$ cat config.mk
export PLATFORM = asap7
export DESIGN_NAME = decode_stage_flat
export DESIGN_NICKNAME = d
export VERILOG_FILES = /design/src/rtl/calc_pkg.sv /design/src/rtl/decode_stage_if.sv /design/src/rtl/decode_stage_hazard.sv /design/src/rtl/decode_stage.sv /design/src/flat_wrapper.sv
export SDC_FILE = /design/constraint.sdc
export NUM_CORES = 1
export LEC_CHECK = 0
export BUFFER_PORTS_ARGS = -buffer_cell BUFx2_ASAP7_75t_R
export CAP_MARGIN = 20
export CORE_ASPECT_RATIO = 0.8
export CORE_MARGIN = 2
export CORE_UTILIZATION = 38
export CORNER = TC
export DETAILED_ROUTE_END_ITERATION = 10
export GPL_TIMING_DRIVEN = 0
export SYNTH_ARGS = -nofsm -noshare
export SYNTH_HDL_FRONTEND = slang
export SYNTH_SLANG_ARGS = --single-unit
$ cat constraint.sdc
# times in ps, capacitances in fF
create_clock -name clk -period 510 [get_ports clk]
set_input_delay 76.5 -clock clk [delete_from_list [all_inputs] [get_ports clk]]
set_output_delay 76.5 -clock clk [all_outputs]
set_load 1 [all_outputs]
$ cat src/rtl/calc_pkg.sv
// calc_pkg: shared constants and types for the decode stage.
// Instruction layout: [13:12] ctrl, [11:8] A, [7:4] B, [3:0] D.
package calc_pkg;

  localparam int INST_W   = 14;
  localparam int RADDR_W  = 4;
  localparam int CTRL_W   = 2;

  // Field bit positions within an instruction word
  localparam int CTRL_LSB = 12;
  localparam int A_LSB    = 8;
  localparam int B_LSB    = 4;
  localparam int D_LSB    = 0;

  // ALU operations carried in the ctrl field
  typedef enum logic [CTRL_W-1:0] {
    OP_ADD = 2'd0,
    OP_SUB = 2'd1,
    OP_AND = 2'd2,
    OP_OR  = 2'd3
  } op_t;

  // ID register: the whole decoded instruction plus its valid flag
  typedef struct packed {
    logic               valid;
    op_t                ctrl;
    logic [RADDR_W-1:0] a;
    logic [RADDR_W-1:0] b;
    logic [RADDR_W-1:0] d;
  } id_reg_t;

  // EX register: only the destination survives past issue
  typedef struct packed {
    logic               valid;
    logic [RADDR_W-1:0] d;
  } ex_reg_t;

  // Split a raw instruction word into ID register fields
  function automatic id_reg_t unpack_inst(input logic [INST_W-1:0] inst);
    id_reg_t r;
    r.valid = 1'b1;
    r.ctrl  = op_t'(inst[CTRL_LSB +: CTRL_W]);
    r.a     = inst[A_LSB +: RADDR_W];
    r.b     = inst[B_LSB +: RADDR_W];
    r.d     = inst[D_LSB +: RADDR_W];
    return r;
  endfunction

endpackage

$ cat src/rtl/decode_stage_if.sv
// decode_stage_if: bundle between instruction memory / PC, the decode
// stage and the register file / ALU.
//
// Handshake: inst_in is consumed on a rising clk edge when inst_valid=1 and
// stall=0. While stall=1 nothing is consumed and the source (PC counter)
// must keep presenting the same instruction. issue_valid marks a cycle in
// which ctrl/addr_a/addr_b carry an issued instruction; there is no
// back-pressure on the issue side.
interface decode_stage_if #(
  parameter int INST_W  = 14,
  parameter int RADDR_W = 4,
  parameter int CNT_W   = 16
);

  logic [INST_W-1:0]  inst_in;
  logic               inst_valid;
  logic               stall;
  logic [1:0]         ctrl;
  logic [RADDR_W-1:0] addr_a;
  logic [RADDR_W-1:0] addr_b;
  logic               issue_valid;
  logic               wb_en;
  logic [RADDR_W-1:0] wb_addr;
  logic               fwd_a;
  logic               fwd_b;
  logic [CNT_W-1:0]   issue_count;
  logic [7:0]         stall_count;

  // Fetch side / environment
  modport master (
    output inst_in, inst_valid,
    input  stall, ctrl, addr_a, addr_b, issue_valid, wb_en, wb_addr,
    input  fwd_a, fwd_b, issue_count, stall_count
  );

  // Decode stage
  modport slave (
    input  inst_in, inst_valid,
    output stall, ctrl, addr_a, addr_b, issue_valid, wb_en, wb_addr,
    output fwd_a, fwd_b, issue_count, stall_count
  );

endinterface

$ cat src/rtl/decode_stage_hazard.sv
// hazard_unit: read-after-write compare between the instruction in ID and
// the one issued last cycle (sitting in EX). Every register address,
// including 0, is a real dependency.
module hazard_unit #(
  parameter int RADDR_W = 4
) (
  input  logic               id_valid,
  input  logic [RADDR_W-1:0] id_a,
  input  logic [RADDR_W-1:0] id_b,
  input  logic               ex_valid,
  input  logic [RADDR_W-1:0] ex_d,
  output logic               hazard_a,
  output logic               hazard_b
);

  assign hazard_a = id_valid & ex_valid & (id_a == ex_d);
  assign hazard_b = id_valid & ex_valid & (id_b == ex_d);

endmodule

$ cat src/rtl/decode_stage.sv
// decode_stage: single-issue decode with ID and EX registers, RAW hazard
// detection against the EX destination, and issue/stall counters.
// Optional macro DECODE_FWD_EN: hazards select the registered ALU result
// (fwd_a/fwd_b) instead of stalling. Default build stalls one cycle.
module decode_stage
  import calc_pkg::*;
#(
  parameter int INST_W  = calc_pkg::INST_W,
  parameter int RADDR_W = calc_pkg::RADDR_W,
  parameter int CNT_W   = 16
) (
  input logic           clk,
  input logic           reset,
  decode_stage_if.slave bus
);

  id_reg_t           id_q;
  ex_reg_t           ex_q;
  logic [INST_W-1:0] inst;
  logic              hazard_a;
  logic              hazard_b;
  logic              stall_c;
  logic              fwd_a_c;
  logic              fwd_b_c;
  logic              issue;
  logic [CNT_W-1:0]  issue_cnt_q;
  logic [7:0]        stall_cnt_q;

  assign inst = bus.inst_in;

  hazard_unit #(.RADDR_W(RADDR_W)) u_hazard (
    .id_valid (id_q.valid),
    .id_a     (id_q.a),
    .id_b     (id_q.b),
    .ex_valid (ex_q.valid),
    .ex_d     (ex_q.d),
    .hazard_a (hazard_a),
    .hazard_b (hazard_b)
  );

`ifdef DECODE_FWD_EN
  // Forwarding resolves every hazard, so the pipeline never stalls
  assign stall_c = 1'b0;
  assign fwd_a_c = hazard_a;
  assign fwd_b_c = hazard_b;
`else
  // A hazard on A, B or both costs one bubble; EX empties next cycle
  assign stall_c = hazard_a | hazard_b;
  assign fwd_a_c = 1'b0;
  assign fwd_b_c = 1'b0;
`endif

  assign issue = id_q.valid & ~stall_c;

  // Pipeline registers: ID holds while stalled, EX takes a bubble then
  always_ff @(posedge clk) begin
    if (reset) begin
      id_q <= '0;
      ex_q <= '0;
    end else begin
      if (!stall_c) begin
        id_q <= bus.inst_valid ? unpack_inst(inst) : '0;
      end
      if (issue) begin
        ex_q.valid <= 1'b1;
        ex_q.d     <= id_q.d;
      end else begin
        ex_q <= '0;
      end
    end
  end

  // Issue counter wraps; stall counter saturates at 255
  always_ff @(posedge clk) begin
    if (reset) begin
      issue_cnt_q <= '0;
      stall_cnt_q <= '0;
    end else begin
      if (issue) begin
        issue_cnt_q <= issue_cnt_q + 1'b1;
      end
      if (stall_c && (stall_cnt_q != 8'hFF)) begin
        stall_cnt_q <= stall_cnt_q + 8'd1;
      end
    end
  end

  assign bus.stall       = stall_c;
  assign bus.issue_valid = issue;
  assign bus.ctrl        = issue ? id_q.ctrl : 2'b00;
  assign bus.addr_a      = issue ? id_q.a : '0;
  assign bus.addr_b      = issue ? id_q.b : '0;
  assign bus.wb_en       = ex_q.valid;
  assign bus.wb_addr     = ex_q.d;
  assign bus.fwd_a       = fwd_a_c;
  assign bus.fwd_b       = fwd_b_c;
  assign bus.issue_count = issue_cnt_q;
  assign bus.stall_count = stall_cnt_q;

endmodule
$ cat src/flat_wrapper.sv
// flat-port wrapper written by rule: the top's interface ports become plain ports
module decode_stage_flat import calc_pkg::*;
#(
  parameter int INST_W  = calc_pkg::INST_W,
  parameter int RADDR_W = calc_pkg::RADDR_W,
  parameter int CNT_W   = 16
)
  (clk, reset, bus_inst_in, bus_inst_valid, bus_stall, bus_ctrl, bus_addr_a, bus_addr_b, bus_issue_valid, bus_wb_en, bus_wb_addr, bus_fwd_a, bus_fwd_b, bus_issue_count, bus_stall_count);
  decode_stage_if #(.INST_W(INST_W), .RADDR_W(RADDR_W), .CNT_W(CNT_W)) bus_i ();
  input logic clk;
  input logic reset;
  input wire logic [$bits(bus_i.inst_in)-1:0] bus_inst_in;
  input wire logic [$bits(bus_i.inst_valid)-1:0] bus_inst_valid;
  output wire logic [$bits(bus_i.stall)-1:0] bus_stall;
  output wire logic [$bits(bus_i.ctrl)-1:0] bus_ctrl;
  output wire logic [$bits(bus_i.addr_a)-1:0] bus_addr_a;
  output wire logic [$bits(bus_i.addr_b)-1:0] bus_addr_b;
  output wire logic [$bits(bus_i.issue_valid)-1:0] bus_issue_valid;
  output wire logic [$bits(bus_i.wb_en)-1:0] bus_wb_en;
  output wire logic [$bits(bus_i.wb_addr)-1:0] bus_wb_addr;
  output wire logic [$bits(bus_i.fwd_a)-1:0] bus_fwd_a;
  output wire logic [$bits(bus_i.fwd_b)-1:0] bus_fwd_b;
  output wire logic [$bits(bus_i.issue_count)-1:0] bus_issue_count;
  output wire logic [$bits(bus_i.stall_count)-1:0] bus_stall_count;
  assign bus_i.inst_in = bus_inst_in;
  assign bus_i.inst_valid = bus_inst_valid;
  assign bus_stall = bus_i.stall;
  assign bus_ctrl = bus_i.ctrl;
  assign bus_addr_a = bus_i.addr_a;
  assign bus_addr_b = bus_i.addr_b;
  assign bus_issue_valid = bus_i.issue_valid;
  assign bus_wb_en = bus_i.wb_en;
  assign bus_wb_addr = bus_i.wb_addr;
  assign bus_fwd_a = bus_i.fwd_a;
  assign bus_fwd_b = bus_i.fwd_b;
  assign bus_issue_count = bus_i.issue_count;
  assign bus_stall_count = bus_i.stall_count;
  decode_stage #(.INST_W(INST_W), .RADDR_W(RADDR_W), .CNT_W(CNT_W)) u_core (.clk(clk), .reset(reset), .bus(bus_i));
endmodule
* After elaboration in Yosys (flattened, before gate mapping)
Cells that the tools add are included.
** Operators by class
- Equality and inequality tests :: 3
- $add $sub $neg :: 2
- Multiplexer cells :: 5
- Bitwise operators :: 7
- Reduce and logical (&&, ||, !) cells :: 2
** Operators by type and width (count)
- 16-bit by 1-bit adder with 16-bit output (second input constant) :: 1
- 15-bit two-way mux :: 1
- 8-bit by 1-bit adder with 8-bit output (second input constant) :: 1
- 4-bit equality test :: 2
- 4-bit two-way mux :: 2
- 8-bit inequality test (second input constant) :: 1
- 5-bit two-way mux :: 1
- 1-bit bitwise AND :: 4
- 2-bit two-way mux :: 1
- 1-bit inverter :: 2
- 2-bit OR reduction :: 1
- 1-bit logical AND :: 1
- 1-bit bitwise OR :: 1
** Storage, ports and cells
- Word-level logic and storage cells :: 28
- Output and inout port bits :: 43
- Register bits after elaboration :: 44

* Longest topological paths before layout
Gate-level depths: netlist of the first run.
- Word-level depth :: 7
- Mapped depth :: 7
- Depth with buffers taken out :: 6

* By module
A second synthesis of the first run with hierarchy kept.
** Unflattened totals
- Cell total of the unflattened synthesis :: 246
- Area total of the unflattened synthesis :: 30.049 um^2
** By module, submodules not included
- decode_stage :: times used 1, seq. area each 12.830 um^2, cells an instance 231, area each 28.300 um^2
- hazard_unit :: times used 1, seq. area each 0.000 um^2, cells an instance 15, area each 1.750 um^2

* Worst setup path after synthesis of the first run
No wires, ideal clock.
- Path type :: register -> output
- Start :: register u_core.id_q[8] in the netlist's numbering
- End :: output port bus_addr_a[0]
- Stages on the path, launching flop included :: 7
- Data arrival time :: 243.3 ps
- Slack :: 190.2 ps
- Cell sequence :: DFFHQNx1 > XOR2x2 > OR4x1 > AO21x1 > NAND2x1 > BUFx2 > NOR2x1
** Between the ends
- Word-level cells in the longest chain between the ends :: 6
** RTL lines
- start, declared :: RTL line decode_stage.sv:17 : id_reg_t id_q;
- start signal, assigned :: RTL line decode_stage.sv:62 : id_q <= bus.inst_valid ? unpack_inst(inst) : '0;
- 4-bit equality test :: RTL line decode_stage_hazard.sv:16 : assign hazard_a = id_valid & ex_valid & (id_a == ex_d);
- 1-bit bitwise AND :: RTL line decode_stage_hazard.sv:16
- 1-bit bitwise OR :: RTL line decode_stage.sv:48 : assign stall_c = hazard_a | hazard_b;
- 1-bit inverter :: RTL line decode_stage.sv:53 : assign issue = id_q.valid & ~stall_c;
- 1-bit bitwise AND :: RTL line decode_stage.sv:53
- 4-bit two-way mux * :: RTL line decode_stage.sv:91 : assign bus.addr_a = issue ? id_q.a : '0;
- end, declared :: RTL line flat_wrapper.sv:16 : output wire logic [$bits(bus_i.addr_a)-1:0] bus_addr_a;
Mark *: on every way between the ends. The rest lies on a longest branch, timed or not.

* Worst setup path after layout of the first run
- Start :: register u_core.id_q[4] in the netlist's numbering
- End :: output port bus_addr_b[0]
** Between the ends
- Word-level cells in the longest chain between the ends :: 6
** RTL lines
- 4-bit equality test :: RTL line decode_stage_hazard.sv:17 : assign hazard_b = id_valid & ex_valid & (id_b == ex_d);
- 1-bit bitwise AND :: RTL line decode_stage_hazard.sv:17
- 1-bit bitwise OR :: RTL line decode_stage.sv:48
- 1-bit inverter :: RTL line decode_stage.sv:53
- 1-bit bitwise AND :: RTL line decode_stage.sv:53
- 4-bit two-way mux * :: RTL line decode_stage.sv:92 : assign bus.addr_b = issue ? id_q.b : '0;
- end, declared :: RTL line flat_wrapper.sv:17 : output wire logic [$bits(bus_i.addr_b)-1:0] bus_addr_b;
Marked as above.

==> results_dict.tcl, run 1 <==
set metrics [dict create \
    wl_m2_um 342 \
    io_pins 60 \
    worst-setup-path-type "reg2out" \
    grt_max_degree 14 \
    die_x_um 14.3 \
    cts_made_buffers 5 \
    clk_pin_slew_ps 41 \
    drc 0 \
    dr.first_iter.drc_count 24 \
    coreArea_um2 83.1 \
    rr_endpoint "u_core.bus.issue_count[14]" \
    drive_above_1_share 0.337 \
    grt_pass1_wl_um 1140 \
    min_path_cells 3 \
    worstMarginPinSlew_ps 67.5 \
    setup_viol_count_final 0 \
    htreeDepth 2 \
    vias_per_cell 6.42 \
    final.setup.tns_ps 0 \
    finalCriticalPeriod_ps 434 \
    clk_latency_ps 56 \
    cpMostUsedCell "BUFx2" \
    yosysWarnings 1 \
    power_leakage_nw 35.8 \
    cts.sinks 44 \
    port_buffers 56 \
    maxCapViolCount 0 \
    cts_buffer_depth 2 \
    slowest_stage "DFFHQNx1" \
    clockRootBuffer "BUFx2" \
    fin_cells 389 \
    hpwlAfterDp_um 576 \
    cts_tree "built" \
    fill_cells 460 \
    antenna-diode-count 0 \
    initial_core_util 0.391 \
    wl_m3_um 286 \
    whs_endpoint "u_core.id_q[1]" \
    hold_viol 0 \
    dp_slack_ps 147 \
    num_rows 30 \
    postCtsSetupBuffers 0 \
    dpl-instance-area_um2 38.4 \
    ir_worst_vdd_v 0.00148 \
    skew_ps 5.71 \
    postSynthCellCount 264 \
    hp-class "in2reg" \
    drtAntennaViolNets 0 \
    first_pass_iters 2 \
    syn_area_um2 32.5 \
    fin_crit_sh 0.851 \
    post-place-cells 381 \
    fmax_ghz 2.30 \
    grt-ovfl-total 0 \
    rsz0062_at_grt "false" \
    synth_cell_types 21 \
    hold_ws_ps 45.9 \
    min_from "bus_inst_in[1]" \
    r2r_start "u_core.bus.issue_count[1]" \
    drt-total-wl_um 725 \
    die-area_um2 176 \
    final_area_um2 39.1 \
    crit_chain "XOR2x2, OR4x1, AO21x1, NAND2x1, BUFx2, NOR2x1, BUFx2" \
    ys_seq_area_frac 0.395 \
    layout.nets 345 \
    critPathArrivalTime_ps 357 \
    die_y_um 12.3 \
    critical_path.max_fanout 10 \
    worst_setup_path_end_kind "primary output" \
    cpPeakStageDelay_ps 73 \
    slew_headroom 0.789 \
    reg2reg_depth 5 \
    reg2reg_slack_ps 195 \
    crit_required_ps 434 \
    powerDensity_mw_per_mm2 4610 \
    place.gp.congestion 0.569 \
    crit_path_start_kind "register" \
    synth_seq_cells 44 \
    track_usage 0.0497 \
    grt_pass1_vias 2284 \
    syn_avg_cell_area_um2 0.123 \
    ctsHoldBuffers 0 \
    finalPower_mw 0.180 \
    cts_resized 0 \
    run_status "completed" \
    vias 2497 \
    postLayoutCoreUtil 0.470 \
    finalMaxSlewViolations 0 \
    syn2layout_area_growth_pct 20.3 \
    worst_slack_ps 76.1 \
    routedWlPerCell_um 1.86 \
    dr_wl_m4_um 63 \
]
per-layer routing:
| layer | share of wire | track usage | vias to the layer above |
|---|---|---|---|
| M3 | 0.39 | 0.0813 | 139 |
| M5 | 0.046 | 0.0157 | 0 |
| M6 | 0 | 0 | 0 |
| M1 | - | - | 1024 |
| M7 | 0 | 0 | - |
| M2 | 0.47 | 0.124 | 1300 |
| M4 | 0.087 | 0.0229 | 34 |
how the worst max path moves through the flow:
stage                         from             to  slack (ps)  depth (start not counted)
floorplan           u_core.id_q[8]  bus_addr_a[0]         190                          6
global placement    u_core.id_q[8]  bus_addr_b[0]         147                          7
detailed placement  u_core.id_q[8]  bus_addr_b[0]         147                          7
CTS                 u_core.id_q[4]  bus_addr_b[0]          77                          7
global route        u_core.id_q[4]  bus_addr_b[1]          60                          7
finish              u_core.id_q[4]  bus_addr_b[0]          76                          7
cells in the mapped netlist:
cell type  count  area, um2
OR2x2          5      0.437
AND4x1        14       1.43
TIELOx1        1     0.0437
XOR2x2         8       1.28
DFFHQNx1      44       12.8
AO21x1        22       1.92
NOR2x1        36       3.15
OA21x2         5      0.510
AOI21x1        9       1.05
AOI211x1       1      0.175
OAI21x1       14       1.63
NAND2x1        4      0.350
OR4x1         10       1.02
OA211x2        9       1.05
OR3x1         14       1.22
OR5x1          7      0.816
AND5x1         1      0.117
BUFx2         19       1.39
AND3x1         5      0.437
INVx1         35       1.53
OR3x2          1      0.102
layout make-up:
class,count,area (um2),share of cell area
multi-input cells,165,16.7,0.427
flip-flops and latches,44,12.8,0.328
repair buffers,56,4.08,0.104
well taps,60,1.75,0.0448
inverters,35,1.53,0.0392
plain buffers,19,1.39,0.0354
clock buffers,7,0.642,0.0164
tie cells,2,0.0875,0.00224
clock inverters,1,0.0729,0.00186
layout by cell type, fill, tap and decap left out:
cell,instances
BUFx2,81
DFFHQNx1,44
NOR2x1,36
INVx1,35
AO21x1,22
AND4x1,14
OR3x1,14
OAI21x1,14
OR4x1,10
OA211x2,9
AOI21x1,9
XOR2x2,8
OR5x1,7
OR2x2,5
AND3x1,5
OA21x2,5
NAND2x1,4
TIELOx1,2
AOI211x1,1
OR3x2,1
AND5x1,1
INVx3,1
BUFx10,1
power breakdown:
group          leakage [nW]  switching [mW]  internal [mW]
Combinational          25.3          0.0113        0.00923
Sequential             9.72         0.00235          0.103
Clock                 0.793          0.0331         0.0209
cells by family (layout without fill, tap and decap cells):
group | Yosys count | after routing | synth area share
buf+inv | 54 | 118 | 0.0897
flops | 44 | 44 | 0.395
simple gates | 97 | 97 | 0.279
other cells | 1 | 2 | 0.00135
xor+xnor | 8 | 8 | 0.0395
compound gates | 60 | 60 | 0.195
flip-flops by register name, indices dropped and copies added (netlist names):
name,flops
u_core.id_q,15
u_core.bus.wb_en,1
u_core.bus.issue_count,16
u_core.bus.stall_count,8
u_core.bus.wb_addr,4
worst max-delay path: cells and delay by family (launching register included):
kind / cells / cell delay (ps)
AND/OR/NAND/NOR: 3 / 88
flip-flops: 1 / 73
buffers and inverters: 2 / 70
XOR/XNOR: 1 / 36
AO/OA/AOI/OAI: 1 / 30
No activity file was read; power rests on OpenSTA's default activity.
==> run 2, diff against run 1 <==
- ABC_AREA: not set -> 1
- CORE_MARGIN: 2 -> not set
==> run 2 against run 1 <==
Critical endpoint is now bus_addr_b[3]; sequential cell count unchanged; clock power rose by 12%; core utilization is 1.3 points lower; first-iteration DRC count increased by 75%; largest cell class unchanged; synthesized area rose by 22%; final cell count increased by 13%; setup slack better by 31 ps; synthesized cell count is 18% higher; combinational power increased by 19%; maximum frequency is 7.8% higher; die area decreased by 15%.
==> results_dict.tcl, run 2 <==
set metrics [dict create \
    yosys.area.top_type_share 0.323 \
    yosysWarnings 1 \
    postSynthCellCount 311 \
    die_x_um 13.4 \
    ys_seq_area_frac 0.323 \
    drive_above_1_share 0.337 \
    synth_seq_cells 44 \
    final.setup.tns_ps 0 \
    first_pass_iters 2 \
    power_leakage_nw 41.3 \
    run_status "completed" \
    cts_resized 0 \
    wl_m2_um 334 \
    antenna-diode-count 0 \
    grt-ovfl-total 0 \
    cts.sinks 44 \
    worstMarginPinSlew_ps 74.0 \
    cts_tree "built" \
    powerDensity_mw_per_mm2 4090 \
    die_y_um 11.1 \
    synth_most_common_cell "INVx1" \
    rsz0062_at_grt "false" \
    die-area_um2 150 \
    grt_max_degree 13 \
    fmax_ghz 2.48 \
    hold_ws_ps 38.6 \
    ctsHoldBuffers 0 \
    initial_core_util 0.391 \
    layout.nets 391 \
    maxCapViolCount 0 \
    post-place-cells 433 \
    clk_latency_ps 57 \
    synthTopCellsByArea "DFFHQNx1, AOI21x1, NAND3x1" \
    grt_pass1_vias 2521 \
    hpwlAfterDp_um 564 \
    finalCriticalPeriod_ps 403 \
    finalMaxSlewViolations 0 \
    critical_path.max_fanout 10 \
    wl_m3_um 312 \
    slew_headroom 0.769 \
    ir_worst_vdd_v 0.00116 \
    fin_cells 440 \
    routedWlPerCell_um 1.66 \
    htreeDepth 2 \
    dr_wl_m4_um 54 \
    async_flop_share 0 \
    hold_viol 0 \
    num_rows 33 \
    largest_reg_flops 16 \
    cts_buffer_depth 2 \
    skew_ps 3.32 \
    synth_top_area_cell "DFFHQNx1" \
    critPathArrivalTime_ps 326 \
    final_common_cell "BUFx2" \
    syn2layout_area_growth_pct 17.0 \
    syn_avg_cell_area_um2 0.128 \
    vias 2598 \
    worst_setup_path_end_kind "primary output" \
    synth_common_cells "INVx1, DFFHQNx1, NAND2x1" \
    hp-class "in2reg" \
    worst-setup-path-type "reg2out" \
    setup_viol_count_final 0 \
    vias_per_cell 5.90 \
    cts_made_buffers 5 \
    fin_crit_sh 0.789 \
    io_pins 60 \
    track_usage 0.0628 \
    crit_required_ps 434 \
    clk_pin_slew_ps 25 \
    crit_path_start_kind "register" \
    drt-total-wl_um 729 \
    dpl-instance-area_um2 45.7 \
    clockRootBuffer "BUFx4" \
    synth_ff_type "DFFHQNx1" \
    place.gp.congestion 0.511 \
    grt_pass1_wl_um 1170 \
    final_cell_mix "BUFx2, INVx1, DFFHQNx1" \
    drtAntennaViolNets 0 \
    coreArea_um2 102 \
    syn_area_um2 39.7 \
    dr.first_iter.drc_count 42 \
    postCtsSetupBuffers 0 \
    synth_cell_types 22 \
    drc 0 \
    final_area_um2 46.5 \
    port_buffers 55 \
]
-- run 2: changes by cell type after synthesis, moves of 10 or more --
cell and change:
NAND2x1 +39, NOR2x1 -18, INVx1 +10, NAND3x1 +25, OR3x1 -13, AO21x1 -21, AND4x1 -14, OR4x1 -10
AND2x2 +12, AOI21x1 +32, XOR2x2 +14
-- run 2: metal layers --
layer  global-route usage  share of wire  vias to the layer above
M7                      0              0                        -
M6                      0              0                        0
M5                 0.0218          0.040                        0
M4                 0.0292          0.074                       37
M3                  0.112           0.43                      103
M2                  0.146           0.46                     1376
M1                      -              -                     1082
-- run 2: layout make-up --
| type | instances | area (um2) |
|---|---|---|
| well taps | 66 | 1.92 |
| fillers | 562 | 55.1 |
| plain buffers | 19 | 1.63 |
| inverters | 50 | 2.29 |
| clock buffers | 7 | 0.787 |
| multi-input cells | 197 | 22.9 |
| tie cells | 2 | 0.0875 |
| repair buffers | 55 | 4.01 |
| flip-flops and latches | 44 | 12.8 |
-- run 2: logic make-up after synthesis --
kind of cell | synth area share
XOR/XNOR | 0.0889
AND/OR/NAND/NOR | 0.310
flip-flops | 0.323
AO/OA/AOI/OAI | 0.178
other | 0.00110
buffers and inverters | 0.0988
-- run 2: worst paths after layout --
path | start | end | slack [ps] | cells after the start
setup reg to reg | u_core.bus.stall_count[0] | u_core.bus.stall_count[3] | 232 | 9
hold reg to reg | u_core.id_q[0] | u_core.bus.wb_addr[0] | 59 | 2
setup / recovery | u_core.bus.wb_addr[2] | bus_addr_b[3] | 107 | 8
hold / removal | reset | u_core.id_q[5] | 39 | 2
-- run 2: report_power, final --
part	internal [mW]	switching (mW)	total (mW)
Clock	0.0280	0.0327	0.0607
Combinational	0.00985	0.0144	0.0243
Sequential	0.104	0.00139	0.105
-- run 2: worst max-delay path: stages (launching register included) --
cell,delay [ps]
DFFHQNx1,67
XOR2x2,42
NOR2x1,12
NAND2x1,15
AOI21x1,21
NOR2x2,27
BUFx3,38
AND2x2,27
BUFx2,18
-- run 2: stage by stage --
step / total power, mW / util / worst slack [ps]
6_report: 0.190 / 0.458 / 107
3_3_place_gp: 0.134 / 0.450 / 170
2_1_floorplan: 0.128 / - / 209
5_1_grt: 0.196 / 0.458 / 92.9
3_5_place_dp: 0.134 / 0.450 / 170
4_1_cts: 0.192 / 0.458 / 103
